==> config.mk <==
export PLATFORM = ihp-sg13g2
export DESIGN_NAME = return_stack
export DESIGN_NICKNAME = d
export VERILOG_FILES = /design/src/rtl/cpu_pkg.sv /design/src/rtl/return_stack_mem.sv /design/src/rtl/return_stack.sv
export SDC_FILE = /design/constraint.sdc
export NUM_CORES = 1
export LEC_CHECK = 0
export BUFFER_PORTS_ARGS = -buffer_cell sg13g2_buf_2
export CAP_MARGIN = 20
export CELL_PAD_IN_SITES_DETAIL_PLACEMENT = 1
export CELL_PAD_IN_SITES_GLOBAL_PLACEMENT = 1
export CORE_ASPECT_RATIO = 0.8
export CORE_MARGIN = 20
export CORE_UTILIZATION = 43
export DETAILED_ROUTE_END_ITERATION = 12
export PLACE_DENSITY = 0.83
export SLEW_MARGIN = 15
export SYNTH_ARGS = -nofsm -noshare
export SYNTH_HDL_FRONTEND = slang
export SYNTH_HIERARCHICAL = 1
export SYNTH_SLANG_ARGS = --single-unit
==> constraint.sdc <==
create_clock -name clk -period 1.3 [get_ports clk]
set_input_delay 0.39 -clock clk [delete_from_list [all_inputs] [get_ports clk]]
set_output_delay 0.39 -clock clk [all_outputs]
set_load 0.05 [all_outputs]
==> src/rtl/cpu_pkg.sv <==
// Shared CPU constants and types used by the return-address stack.
package cpu_pkg;

    localparam int ADDR_W_DEF       = 8;
    localparam int RSTACK_DEPTH_DEF = 4;

    typedef logic [ADDR_W_DEF-1:0] addr_t;

endpackage : cpu_pkg

==> src/rtl/return_stack_mem.sv <==
// Return-stack register file: DEPTH entries cleared on reset,
// one synchronous write port and one combinational read port.
module return_stack_mem
    import cpu_pkg::*;
#(
    parameter int ADDR_W = ADDR_W_DEF,
    parameter int DEPTH  = RSTACK_DEPTH_DEF,
    localparam int PTR_W = $clog2(DEPTH)
) (
    input  logic              clk,
    input  logic              rst,
    input  logic              we_i,
    input  logic [PTR_W-1:0]  waddr_i,
    input  logic [ADDR_W-1:0] wdata_i,
    input  logic [PTR_W-1:0]  raddr_i,
    output logic [ADDR_W-1:0] rdata_o
);

    logic [ADDR_W-1:0] entry_q [DEPTH];

    // Entries stay registers rather than block RAM: the read is same-cycle.
    generate
        for (genvar gi = 0; gi < DEPTH; gi++) begin : g_entry
            always_ff @(posedge clk or posedge rst) begin
                if (rst) begin
                    entry_q[gi] <= '0;
                end else if (we_i && (waddr_i == PTR_W'(gi))) begin
                    entry_q[gi] <= wdata_i;
                end
            end
        end
    endgenerate

    assign rdata_o = entry_q[raddr_i];

endmodule : return_stack_mem

==> src/rtl/return_stack.sv <==
// Return-address stack: pointer, occupancy and flag logic around the entry file.
// Define RETURN_STACK_GUARD_EN to ignore overflow/underflow and raise sticky ovf/unf.
module return_stack
    import cpu_pkg::*;
#(
    parameter int ADDR_W = ADDR_W_DEF,
    parameter int DEPTH  = RSTACK_DEPTH_DEF,
    localparam int PTR_W = $clog2(DEPTH),
    localparam int CNT_W = $clog2(DEPTH + 1)
) (
    input  logic              clk,
    input  logic              rst,
    input  logic              push,
    input  logic              pop,
    input  logic [ADDR_W-1:0] ret_in,
    output logic [ADDR_W-1:0] top,
    output logic              empty,
    output logic              full,
    output logic [CNT_W-1:0]  count,
    output logic              ovf,
    output logic              unf
);

    localparam logic [CNT_W-1:0] DEPTH_C = CNT_W'(DEPTH);
    localparam logic [PTR_W-1:0] ONE_P   = PTR_W'(1);
    localparam logic [CNT_W-1:0] ONE_C   = CNT_W'(1);

    logic [PTR_W-1:0]  sp_q, sp_d;
    logic [CNT_W-1:0]  count_q, count_d;
    logic              we;
    logic [PTR_W-1:0]  waddr;
    logic [PTR_W-1:0]  top_ptr;
    logic [ADDR_W-1:0] rdata;

    assign empty   = (count_q == '0);
    assign full    = (count_q == DEPTH_C);
    assign count   = count_q;
    assign top_ptr = sp_q - ONE_P;
    assign top     = empty ? '0 : rdata;

`ifdef RETURN_STACK_GUARD_EN
    logic ovf_q, ovf_d;
    logic unf_q, unf_d;

    always_comb begin
        sp_d    = sp_q;
        count_d = count_q;
        we      = 1'b0;
        waddr   = sp_q;
        ovf_d   = ovf_q;
        unf_d   = unf_q;
        if (push && pop && !empty) begin
            we    = 1'b1;
            waddr = top_ptr;
        end else if (push) begin
            if (full) begin
                ovf_d = 1'b1;
            end else begin
                we      = 1'b1;
                sp_d    = sp_q + ONE_P;
                count_d = count_q + ONE_C;
            end
        end else if (pop) begin
            if (empty) begin
                unf_d = 1'b1;
            end else begin
                sp_d    = top_ptr;
                count_d = count_q - ONE_C;
            end
        end
    end

    always_ff @(posedge clk or posedge rst) begin
        if (rst) begin
            ovf_q <= 1'b0;
            unf_q <= 1'b0;
        end else begin
            ovf_q <= ovf_d;
            unf_q <= unf_d;
        end
    end

    assign ovf = ovf_q;
    assign unf = unf_q;
`else
    // Circular behaviour: pointer always moves, count saturates at both ends.
    always_comb begin
        sp_d    = sp_q;
        count_d = count_q;
        we      = 1'b0;
        waddr   = sp_q;
        if (push && pop && !empty) begin
            we    = 1'b1;
            waddr = top_ptr;
        end else if (push) begin
            we   = 1'b1;
            sp_d = sp_q + ONE_P;
            if (!full) count_d = count_q + ONE_C;
        end else if (pop) begin
            sp_d = top_ptr;
            if (!empty) count_d = count_q - ONE_C;
        end
    end

    assign ovf = 1'b0;
    assign unf = 1'b0;
`endif

    always_ff @(posedge clk or posedge rst) begin
        if (rst) begin
            sp_q    <= '0;
            count_q <= '0;
        end else begin
            sp_q    <= sp_d;
            count_q <= count_d;
        end
    end

    return_stack_mem #(
        .ADDR_W (ADDR_W),
        .DEPTH  (DEPTH)
    ) u_mem (
        .clk     (clk),
        .rst     (rst),
        .we_i    (we),
        .waddr_i (waddr),
        .wdata_i (ret_in),
        .raddr_i (top_ptr),
        .rdata_o (rdata)
    );

endmodule : return_stack

# After elaboration in Yosys (flattened, before gate mapping)
# Index checks and enable logic that the tools add are counted.
dict set report op_classes {
  n_addsub 4
  magnitude_cmp 1
  eq_ne 6
  n_mux 13
  bitwise 2
  reduce_logical 12
}
# op count
set op_table {}
lappend op_table {{two-way mux 8 bit} 3}
lappend op_table {{binary-select mux 8 bit (select 2 bit)} 1}
lappend op_table {{two-way mux 3 bit} 4}
lappend op_table {{logical AND 1 bit} 6}
lappend op_table {{two-way mux 2 bit} 3}
lappend op_table {{== test 2 bit (second input constant)} 2}
lappend op_table {{!= test 2 bit (second input constant)} 2}
lappend op_table {{AND reduction 4 bit} 1}
lappend op_table {{adder 3 x 1 -> 3 bit (second input constant)} 1}
lappend op_table {{== test 3 bit (second input constant)} 1}
lappend op_table {{greater-or-equal comparator 3 bit (second input constant)} 1}
lappend op_table {{logical NOT 3 bit} 1}
lappend op_table {{inverter 2 -> 3 bit} 1}
lappend op_table {{subtractor 3 x 1 -> 3 bit (second input constant)} 1}
lappend op_table {{adder 2 x 1 -> 2 bit (second input constant)} 1}
lappend op_table {{== test 2 x 1 -> 1 bit (second input constant)} 1}
lappend op_table {{logical NOT 2 bit} 1}
lappend op_table {{two-way mux 1 bit} 2}
lappend op_table {{AND reduction 2 bit} 1}
lappend op_table {{nonzero test 2 bit} 1}
lappend op_table {{subtractor 2 x 1 -> 2 bit (second input constant)} 1}
lappend op_table {{logical NOT 1 bit} 1}
lappend op_table {{inverter 1 bit} 1}
dict set report word_totals {
  ff_bits 37
  in_bits 12
  out_inout_bits 15
  wordCells 44
}

# Depth between registers and ports, before layout
# Gate-level depths: netlist of the first run.
dict set report depth {
  depth_word 6
  ltp_mapped 9
  ltp_nobuf 6
}

# Hierarchy
# Netlist of the first run, hierarchy kept.
# module n_inst cells_per_inst area_per_inst_um2 seq_area_each_um2
set modules_own_cells {}
lappend modules_own_cells {return_stack_mem 1 83 2560.1 1567.6}
lappend modules_own_cells {return_stack 1 56 738.5 244.9}

# Worst setup path before layout of the first run
# No wires, ideal clock.
dict set report synth_path {
  kind {reg2reg}
  startpoint {register count_q[0] (netlist: count[0])}
  endpoint {register u_mem/entry_q[10] (netlist bit)}
  setup_ns 0.122
  t_arrival_ns 1.525
  required_time_ns 1.178
  path_slack_ns -0.346
  path_stages_with_launch 9
  path_buffers 2
  synth_period_minus_slack_ns 1.646
  cell_sequence {dfrbpq_1 > buf_8 > nor3_2 > buf_2 > nor3_1 > xor2_1 > inv_2 > nor3_2 > mux2_1}
}
dict set report synth_between {
  elab_chain_len 6
  elab_cells_between_ends 7
  classes_between {eq/ne: 1; mux: 2; reduce/logical: 4}
}
# element line
set synth_lines {}
lappend synth_lines {{start, declared} return_stack.sv:29} ;# logic [CNT_W-1:0] count_q, count_d;
lappend synth_lines {{start signal, assigned} return_stack.sv:115} ;# count_q <= count_d;
lappend synth_lines {{logical NOT 3 bit} return_stack.sv:35} ;# assign empty = (count_q == '0);
lappend synth_lines {{via empty} return_stack.sv:17} ;# output logic empty,
lappend synth_lines {{logical NOT 1 bit} --}
lappend synth_lines {{logical AND 1 bit} return_stack.sv:92} ;# if (push && pop && !empty) begin
lappend synth_lines {{two-way mux 2 bit} return_stack.sv:92}
lappend synth_lines {{via waddr[1]} return_stack.sv:31} ;# logic [PTR_W-1:0] waddr;
lappend synth_lines {{== test 2 bit} return_stack_mem.sv:27} ;# end else if (we_i && (waddr_i == PTR_W'(gi))) begin
lappend synth_lines {{logical AND 1 bit} return_stack_mem.sv:27}
lappend synth_lines {{end signal, assigned by index} return_stack_mem.sv:28} ;# entry_q[gi] <= wdata_i;
lappend synth_lines {{end, declared} return_stack_mem.sv:19} ;# logic [ADDR_W-1:0] entry_q [DEPTH];
# The timed path passes the listed nets, and every way through them passes these cells.
# A chain may end at the register's enable or synchronous reset.

# Worst setup path after layout of the first run
dict set report layout_path {
  startpoint {register sp_q[0]}
  endpoint {output top[3]}
}
dict set report layout_between {
  elab_chain_len 6
}
# element line
set layout_lines {}
lappend layout_lines {{start, declared} return_stack.sv:28} ;# logic [PTR_W-1:0] sp_q, sp_d;
lappend layout_lines {{start signal, assigned} return_stack.sv:114} ;# sp_q <= sp_d;
lappend layout_lines {{subtractor 2 x 1 -> 2 bit} return_stack.sv:38} ;# assign top_ptr = sp_q - ONE_P;
lappend layout_lines {{via top_ptr[0]} return_stack.sv:32} ;# logic [PTR_W-1:0] top_ptr;
lappend layout_lines {{inverter 2 -> 3 bit (implied by the code)} return_stack_mem.sv:34} ;# assign rdata_o = entry_q[raddr_i];
lappend layout_lines {{binary-select mux 8 bit (select 2 bit)} return_stack_mem.sv:34}
lappend layout_lines {{two-way mux 8 bit (implied by the code) (2 in series)} return_stack_mem.sv:34}
lappend layout_lines {{via rdata[3]} return_stack.sv:33} ;# logic [ADDR_W-1:0] rdata;
lappend layout_lines {{two-way mux 8 bit} return_stack.sv:39} ;# assign top = empty ? '0 : rdata;
lappend layout_lines {{end, declared} return_stack.sv:16} ;# output logic [ADDR_W-1:0] top,
# The timed path passes the listed nets, and every way through them passes these cells. The select of a mux whose other input is x is not followed.

==> results_dict.tcl, run 1 <==
set metrics [dict create \
    initial_antenna_violation_count 0 \
    timing.hold.worst.start "u_mem/entry_q[22]" \
    synth_ff_type "dfrbpq_1" \
    fin_skew_ns 0.00609 \
    worstSetupPathType "reg2out" \
    final_hold_violation_count 0 \
    layout_common_cells "mux2_1, dfrbpq_1, buf_1, buf_2, buf_8" \
    p_sw_w 0.00200 \
    detailed_route_wire_length_um 6520 \
    drv.max_cap_violation_count 0 \
    run_status "finished with violations" \
    timing.rr.start "count[2]" \
    critical_path_required_ns 0.91 \
    synth.cell_area_um2 3300 \
    detailedRoute.firstPassIterationCount 4 \
    detail_route.wl_per_cell_um 32.5 \
    globalRoute.totalOverflow 0 \
    row_count 20 \
    pwr-share-seq 0.385 \
    initial_utilization 0.448 \
    grt_max_degree 9 \
    htree_levels 3 \
    ios 27 \
    synth.top_cells.by_area "dfrbpq_1, mux2_1, mux4_1" \
    final_max_slew_viol_count 0 \
    synth.largest_area_cell "dfrbpq_1" \
    io_buffer_count 24 \
    vias_per_cell 6.42 \
    pint_w 0.00461 \
    layout_worst_path_cycle_share 1.07 \
    synthCells 139 \
    first_global_vias 1397 \
    die_w_um 138 \
    area_added_between_synthesis_and_finish_pct 27.4 \
    max_freq_mhz 717 \
    global_route_wire_length_before_repair_um 9830 \
    die_h_um 118 \
    final_replace_weighted_congestion 0.508 \
    tritoncts "done" \
    fin_cells 201 \
    core_um2 7370 \
    clock_tree.root_cell "buf_4" \
    number_of_failing_setup_endpoints_in_the_final_timing_report 8 \
    rsz0062_at_grt "true" \
    placed_area_um2 3720 \
    clock-sinks 37 \
    powerDensity_nw_per_um2 1570 \
    drc 0 \
    clk_pin_slew_ns 0.05 \
    min_path_type "reg2reg" \
    hpwl_reported_at_the_end_of_detailed_placement_um 4510 \
    worst_path_arrival_time_ns 1.00 \
    numCtsBuffers 9 \
    path_max_fanout 8 \
    grt.total_usage 0.0561 \
    crit_path_start_kind "flip-flop" \
    design.final.nets 208 \
    number_of_max_fanout_violations_in_the_final_report 0 \
    num_tap_cells 0 \
    antenna-diode-count 0 \
    crit_path_end_kind "output pin" \
    fin_crit_ns 1.39 \
    violations_in_the_final_reports "setup timing" \
    startpoint "sp_q[0]" \
    route.antenna.remaining_nets 0 \
    leakage_nw 215 \
    netSwitchingFraction 0.303 \
    post-route-worst-setup-slack_ns -0.0950 \
    ys.warnings.count 4 \
    drtIter0Drc 51 \
    fin_area_um2 4200 \
    clkLatencyLatePin_ns 0.23 \
    share_comb_of_total_power 0.526 \
    floorplan.die_area_um2 16300 \
    yosys_register_bits 37 \
    vias 1291 \
    power.share.clock 0.088 \
    vdd.ir_drop.worst_mv 8.46 \
    post_route_cells_drive_above_1_share 0.333 \
    synth.avg_cell_area_um2 23.7 \
    slew-limit-headroom 0.914 \
    netlist.area_leader.share 0.550 \
    synth-seq-area-share 0.550 \
    most_frequent_standard_cell_in_the_layout_excluding_fill_and_tap_cells "mux2_1" \
    placedCellCount 181 \
    post_cts_hold_buffer_count 0 \
    clock_path_buffers 2 \
    yosys.cell_types.count 23 \
    worst-slew-pin-transition_ns 0.215 \
]
-- cell type report --
class / instances / area [um2]
multi-input cells: 85 / 1400
fillers: 432 / 3160
clock inverters: 3 / 16.3
clock buffers: 13 / 160
tie cells: 2 / 14.5
inverters: 8 / 54.4
flip-flops and latches: 37 / 1820
repair buffers: 53 / 742
-- path summary, 6_finish.rpt --
path	to	slack (ns)	depth (start not counted)
max	top[3]	-0.09	5
min	u_mem/entry_q[22]	0.32	1
max reg2reg	u_mem/entry_q[15]	0.06	8
min reg2reg	u_mem/entry_q[22]	0.32	1
max in group asynchronous	u_mem/entry_q[6]	0.54	3
min in group asynchronous	u_mem/entry_q[8]	0.48	2
-- metrics by stage --
| step | utilization | hold WS (ns) | worst slack (ns) | TNS [ns] | total power, W |
|---|---|---|---|---|---|
| floorplan | - | 0.286 | -0.134 | -2.61 | 0.00451 |
| global placement | 0.505 | 0.305 | -0.0579 | -1.27 | 0.00516 |
| detailed placement | 0.505 | 0.311 | -0.134 | -3.12 | 0.00525 |
| CTS | 0.557 | 0.325 | -0.0960 | -0.715 | 0.00649 |
| global route | 0.571 | 0.337 | -0.181 | -1.45 | 0.00689 |
| finish | 0.571 | 0.323 | -0.0950 | -0.620 | 0.00661 |
-- kinds of logic after synthesis --
family	Yosys count	synth area share
xor gates and xnor gates	6	0.0264
AOI/OAI and AO/OA	10	0.0275
DFF	37	0.550
other	1	0.00220
and+or+nand+nor	28	0.0809
buffers and inverters	16	0.0396
muxes	41	0.274
-- routing by layer --
| metal | routed length, um | global-route usage | vias to the layer above |
|---|---|---|---|
| Metal4 | 91 | 0.00233 | 0 |
| Metal1 | - | - | 641 |
| Metal5 | 0 | 0 | - |
| Metal2 | 3630 | 0.146 | 636 |
| Metal3 | 2800 | 0.0849 | 14 |
-- cell usage after synthesis (3+ instances only) --
library cell / number
mux2_1: 33
xnor2_1: 4
nor2_1: 3
dfrbpq_1: 37
nor2b_1: 10
buf_2: 3
mux4_1: 8
a21oi_1: 5
nor3_1: 5
buf_1: 4
inv_1: 6
nor3_2: 3
o21ai_1: 5
-- flip-flops by register name (all words and copies together), names as in the netlist --
| register | count |
|---|---|
| count | 3 |
| sp_q | 2 |
| u_mem/entry_q | 32 |
-- critical path, stage by stage, from the launching register on --
cell and delay (ns):
dfrbpq_2 0.21, inv_2 0.05, buf_16 0.09, mux4_1 0.20, nor2b_2 0.12, buf_8 0.10
-- power groups by stage --
stage               clock (W)  combinational, W  sequential (W)
global placement            0           0.00261         0.00255
floorplan                   0           0.00193         0.00258
global route         0.000646           0.00366         0.00258
finish               0.000583           0.00348         0.00255
detailed placement          0           0.00268         0.00257
CTS                  0.000596           0.00334         0.00255
-- timing repair --
item	in CTS	in global routing
resized for setup	31	10
setup endpoints to repair	9	42
setup buffers	2	2
pin swaps	2	4
endpoints found under the hold margin	0	0
Note: power is estimated with default switching activity, not from simulation.
==> inputs of run 2 (changes only) <==
--- a/config.mk
+++ b/config.mk
@@ -14,6 +14,7 @@
 export CORE_UTILIZATION = 43
 export DETAILED_ROUTE_END_ITERATION = 12
 export PLACE_DENSITY = 0.83
+export RECOVER_POWER = 25
 export SLEW_MARGIN = 15
 export SYNTH_ARGS = -nofsm -noshare
 export SYNTH_HDL_FRONTEND = slang
==> run 2 against run 1 <==
  * Sequential share of layout area about the same
  * Highest routed layer unchanged
  * Die area unchanged
  * First-iteration DRC count increased by 2.0%
  * Global-route usage unchanged
  * Combinational power about the same
  * Clock power about the same
  * Register-to-register slack about the same
  * Via count decreased by 0.77%
  * Routed wire length decreased by 0.20%
  * Total power decreased by 0.10%
  * The flow still finishes with violations (setup timing)
==> results_dict.tcl, run 2 (synthesized netlist as in run 1, its figures left out) <==
set metrics [dict create \
    run_status "finished with violations" \
    violations_in_the_final_reports "setup timing" \
    global_route_wire_length_before_repair_um 9830 \
    clk_pin_slew_ns 0.05 \
    initial_utilization 0.448 \
    timing.rr.start "count[2]" \
    antenna-diode-count 0 \
    crit_path_end_kind "output pin" \
    worst_path_arrival_time_ns 1.01 \
    grt_max_degree 9 \
    clock-sinks 37 \
    slowest_stage "dfrbpq_2" \
    path_max_fanout 8 \
    ordered_cell_list_for_the_critical_path "inv_2 > buf_16 > mux4_1 > nor2b_2 > buf_8" \
    slew-limit-headroom 0.914 \
    power.total_w 0.00661 \
    layout_worst_path_cycle_share 1.08 \
    rsz0062_at_grt "true" \
    vias 1281 \
    count_of_fill_cells_added_during_filler_insertion 434 \
    io_buffer_count 24 \
    critical_path_required_ns 0.91 \
    drc 0 \
    design.final.nets 208 \
    hpwl_reported_at_the_end_of_detailed_placement_um 4510 \
    holdWs_ns 0.323 \
    drtIter0Drc 52 \
    largest_register "u_mem/entry_q" \
    die_h_um 118 \
    crit_buf_inv 3 \
    timing.hold.worst.start "u_mem/entry_q[22]" \
    grt.total_usage 0.0561 \
    clkLatencyLatePin_ns 0.23 \
    detailedRoute.firstPassIterationCount 4 \
    number_of_max_fanout_violations_in_the_final_report 0 \
    tritoncts "done" \
    sum_of_negative_setup_slack_ns -0.617 \
    drv.max_cap_violation_count 0 \
    numCtsBuffers 9 \
    num_tap_cells 0 \
    route.antenna.remaining_nets 0 \
    leakage_nw 214 \
    post-route-worst-setup-slack_ns -0.0994 \
    post_route_cells_drive_above_1_share 0.323 \
    final_hold_violation_count 0 \
    area_added_between_synthesis_and_finish_pct 27.3 \
    floorplan.die_area_um2 16300 \
    most_frequent_standard_cell_in_the_layout_excluding_fill_and_tap_cells "mux2_1" \
    clock_tree.root_cell "buf_4" \
    final_replace_weighted_congestion 0.508 \
    final_max_slew_viol_count 0 \
    detail_route.wl_per_cell_um 32.4 \
    placed_area_um2 3720 \
    globalRoute.totalOverflow 0 \
    worstSetupPathType "reg2out" \
    worst-slew-pin-transition_ns 0.215 \
    startpoint "sp_q[0]" \
    powerDensity_nw_per_um2 1570 \
    fin_skew_ns 0.00645 \
    initial_antenna_violation_count 0 \
    largest_reg_flops 32 \
    die_w_um 138 \
    first_global_vias 1397 \
    post_cts_hold_buffer_count 0 \
    row_count 20 \
    detailed_route_wire_length_um 6510 \
    vdd.ir_drop.worst_mv 8.45 \
    layout_common_cells "mux2_1, dfrbpq_1, buf_1, buf_2, buf_8" \
    max_freq_mhz 715 \
    max_stage_delay_ns 0.21 \
    number_of_failing_setup_endpoints_in_the_final_timing_report 8 \
    crit_family "buffers and inverters" \
    core_um2 7370 \
    min_path_type "reg2reg" \
    fin_crit_ns 1.40 \
    ios 27 \
    clock_path_buffers 2 \
    htree_levels 3 \
    crit_path_start_kind "flip-flop" \
    vias_per_cell 6.37 \
    fin_area_um2 4200 \
]
## run 2: cell types whose count changed in the layout (fill, tap and decap cells not counted)
cell	before	now
buf_2	18	16
buf_1	22	24
## run 2: per-layer routing
| metal | part of all wire | wire, um | GRT usage | vias to the layer above |
|---|---|---|---|---|
| Metal5 | 0 | 0 | 0 | - |
| Metal4 | 0.016 | 103 | 0.00233 | 0 |
| Metal3 | 0.43 | 2780 | 0.0849 | 17 |
| Metal2 | 0.56 | 3620 | 0.146 | 623 |
| Metal1 | - | - | - | 641 |
## run 2: final timing paths
path | to | slack (ns) | cells past startpoint
max | top[3] | -0.1 | 5
min | u_mem/entry_q[22] | 0.32 | 1
max reg2reg | u_mem/entry_q[15] | 0.06 | 8
min reg2reg | u_mem/entry_q[22] | 0.32 | 1
max in group asynchronous | u_mem/entry_q[6] | 0.53 | 3
min in group asynchronous | u_mem/entry_q[8] | 0.49 | 2
## run 2: final cells by class
cell class	instances	area, um2	share of cell area
Clock inverter	3	16.3	0.00389
Clock buffer	13	160	0.0380
Multi-Input combinational cell	85	1400	0.332
Inverter	8	54.4	0.0130
Sequential cell	37	1820	0.434
Timing Repair Buffer	53	738	0.176
Tie cell	2	14.5	0.00346
## run 2: report_power, final
| part | switching (W) | internal [W] |
|---|---|---|
| registers | 0.000208 | 0.00234 |
| clock network | 0.000285 | 0.000295 |
| logic | 0.00150 | 0.00197 |
| total | 0.00200 | 0.00461 |
## run 2: what timing repair did
action / in CTS / in global routing
resized for setup: 31 / 10
cloned: 0 / 0
endpoints found under the setup margin: 9 / 42
setup buffers: 2 / 2
pin swaps: 2 / 4
## run 2: per-stage QoR
stage / setup slack (ns) / util / std cells
finish: -0.0994 / 0.570 / 201
global route: -0.181 / 0.570 / 201
CTS: -0.0960 / 0.557 / 199
detailed placement: -0.134 / 0.505 / 181
global placement: -0.0579 / 0.505 / 181
floorplan: -0.134 / - / 140
==> inputs of run 3 (changes only) <==
--- a/config.mk
+++ b/config.mk
@@ -15,7 +15,7 @@
 export DETAILED_ROUTE_END_ITERATION = 12
 export PLACE_DENSITY = 0.83
 export RECOVER_POWER = 25
-export SLEW_MARGIN = 15
+export SLEW_MARGIN = 20
 export SYNTH_ARGS = -nofsm -noshare
 export SYNTH_HDL_FRONTEND = slang
 export SYNTH_HIERARCHICAL = 1
==> constraint.sdc (replaced) <==
create_clock -name clk -period 1.2 [get_ports clk]
set_input_delay 0.36 -clock clk [delete_from_list [all_inputs] [get_ports clk]]
set_output_delay 0.36 -clock clk [all_outputs]
set_load 0.05 [all_outputs]
==> run 3 against run 2 <==
  * The flow still finishes with violations (setup timing)
  * Sequential power increased by 8.6%
  * Clock-buffer cell count unchanged
  * Combinational power up 7.5%
  * Clock power is 6.2% higher
  * Critical path type unchanged
  * Cell count grew 2.0%
  * Design area rose by 0.47%
==> results_dict.tcl, run 3 (synthesized netlist as in run 1, its figures left out) <==
set metrics [dict create \
    final_max_slew_viol_count 0 \
    grt_max_degree 9 \
    leakage_nw 214 \
    route.antenna.remaining_nets 0 \
    metal3_wire_length_um 2640 \
    timing.hold.worst.start "u_mem/entry_q[24]" \
    worst_r2r_path_depth 8 \
    clock-sinks 37 \
    tritoncts "done" \
    number_of_max_fanout_violations_in_the_final_report 0 \
    drtIter0Drc 80 \
    slew-limit-headroom 0.922 \
    numCtsBuffers 9 \
    drv.max_cap_violation_count 0 \
    num_tap_cells 0 \
    die_w_um 138 \
    violations_in_the_final_reports "setup timing" \
    r2r_setup_slack_ns -0.08 \
    ordered_cell_list_for_the_critical_path "xnor2_1 > buf_8 > mux4_1 > nor2b_2 > buf_8" \
    count_of_fill_cells_added_during_filler_insertion 425 \
    clock_tree.root_cell "buf_4" \
    number_of_failing_setup_endpoints_in_the_final_timing_report 40 \
    power.total_w 0.00713 \
    critical_path_required_ns 0.84 \
    timing.critical_path.mode_cell "buf_8" \
    maxUsedRoutingLayer "Metal4" \
    path_max_fanout 8 \
    area_added_between_synthesis_and_finish_pct 27.9 \
    sum_of_negative_setup_slack_ns -3.15 \
    hpwl_reported_at_the_end_of_detailed_placement_um 4480 \
    first_global_vias 1437 \
    vias 1282 \
    post_cts_hold_buffer_count 0 \
    vdd.ir_drop.worst_mv 9.78 \
    finalCoreUtilization 0.573 \
    io_buffer_count 24 \
    min_path_cells 1 \
    htree_levels 3 \
    final_replace_weighted_congestion 0.508 \
    core_um2 7370 \
    layout_common_cells "mux2_1, dfrbpq_1, buf_1, buf_2, buf_8" \
    run_status "finished with violations" \
    die_h_um 118 \
    vias_per_cell 6.25 \
    clk_pin_slew_ns 0.04 \
    layout_worst_path_cycle_share 1.15 \
    initial_antenna_violation_count 0 \
    clock_path_buffers 2 \
    final_hold_violation_count 0 \
    grt.total_usage 0.0548 \
    drt-metal2-wl_um 3630 \
    worst_path_arrival_time_ns 1.02 \
    ios 27 \
    timing.rr.start "count[2]" \
    timing.rr.end "u_mem/entry_q[5]" \
    min_path_type "reg2reg" \
    rsz0062_at_grt "true" \
    floorplan.die_area_um2 16300 \
    detailedRoute.firstPassIterationCount 4 \
    detailed_route_wire_length_um 6280 \
    route.metal4.wl_um 13 \
    worst-slew-pin-transition_ns 0.195 \
    crit_path_end_kind "output pin" \
    max_stage_delay_ns 0.21 \
    crit_path_start_kind "flip-flop" \
    post-route-worst-setup-slack_ns -0.177 \
    globalRoute.totalOverflow 0 \
    initial_utilization 0.448 \
    drc 0 \
    max_freq_mhz 726 \
    largest_register "u_mem/entry_q" \
    powerDensity_nw_per_um2 1690 \
    pre_cts_slack_ns -0.192 \
    slowest_stage "dfrbpq_2" \
    largest_reg_flops 32 \
    antenna-diode-count 0 \
    fin_crit_ns 1.38 \
    post_route_cells_drive_above_1_share 0.337 \
    design.final.nets 212 \
    fin_skew_ns 0.00547 \
    row_count 20 \
    hold_end "u_mem/entry_q[24]" \
    global_route_wire_length_before_repair_um 9850 \
    detail_route.wl_per_cell_um 30.6 \
    clkLatencyLatePin_ns 0.22 \
    worstSetupPathType "reg2out" \
]
## run 3: cell types whose count changed in the layout (fill, tap and decap cells not counted), sizes merged
cell | previous run | this run
buf | 66 | 70
## run 3: area by class of cell
cell class / instances / area, um2 / area share
clock buffers: 13 / 160 / 0.0378
multi-input cells: 85 / 1400 / 0.331
tie cells: 2 / 14.5 / 0.00344
flip-flops and latches: 37 / 1820 / 0.431
clock inverters: 3 / 16.3 / 0.00387
repair buffers: 57 / 757 / 0.179
inverters: 8 / 58.1 / 0.0138
## run 3: worst max path at each step
stage | start | endpoint | cells past startpoint | slack (ns)
2_1_floorplan | count[0] | u_mem/entry_q[10] | 8 | -0.23
3_3_place_gp | pop | u_mem/entry_q[20] | 9 | -0.13
3_5_place_dp | pop | u_mem/entry_q[16] | 9 | -0.19
4_1_cts | sp_q[0] | top[7] | 5 | -0.17
5_1_grt | sp_q[0] | top[7] | 5 | -0.23
6_report | sp_q[0] | top[7] | 5 | -0.18
## run 3: power by group
group          total, W  internal [W]  switching, W
clock network  0.000616      0.000320      0.000297
logic           0.00374       0.00213       0.00161
registers       0.00277       0.00254      0.000237
## run 3: metrics by stage
step / instance area, um2 / hold slack, ns / instances
6_report: 4220 / 0.321 / 205
5_1_grt: 4220 / 0.335 / 205
4_1_cts: 4150 / 0.323 / 203
3_5_place_dp: 3760 / 0.309 / 184
3_3_place_gp: 3760 / 0.303 / 184
2_1_floorplan: 3350 / 0.286 / 140
## run 3: routing by layer
layer	global-route usage	up-vias
Metal5	0	-
Metal4	0	0
Metal3	0.0861	6
Metal2	0.140	623
Metal1	-	653
## run 3: timing repair
item                       in CTS  in global routing
pin swaps                       2                  3
setup buffers                   3                  2
resized for setup              36                  8
setup endpoints to repair      10                 42
## run 3: worst max-delay path: cells and delay by family, from the launching register on
kind	cells	cell delay (ns)
multiplexers	1	0.12
AND/OR/NAND/NOR	1	0.13
flip-flops	1	0.21
buffers and inverters	2	0.22
XOR/XNOR	1	0.12
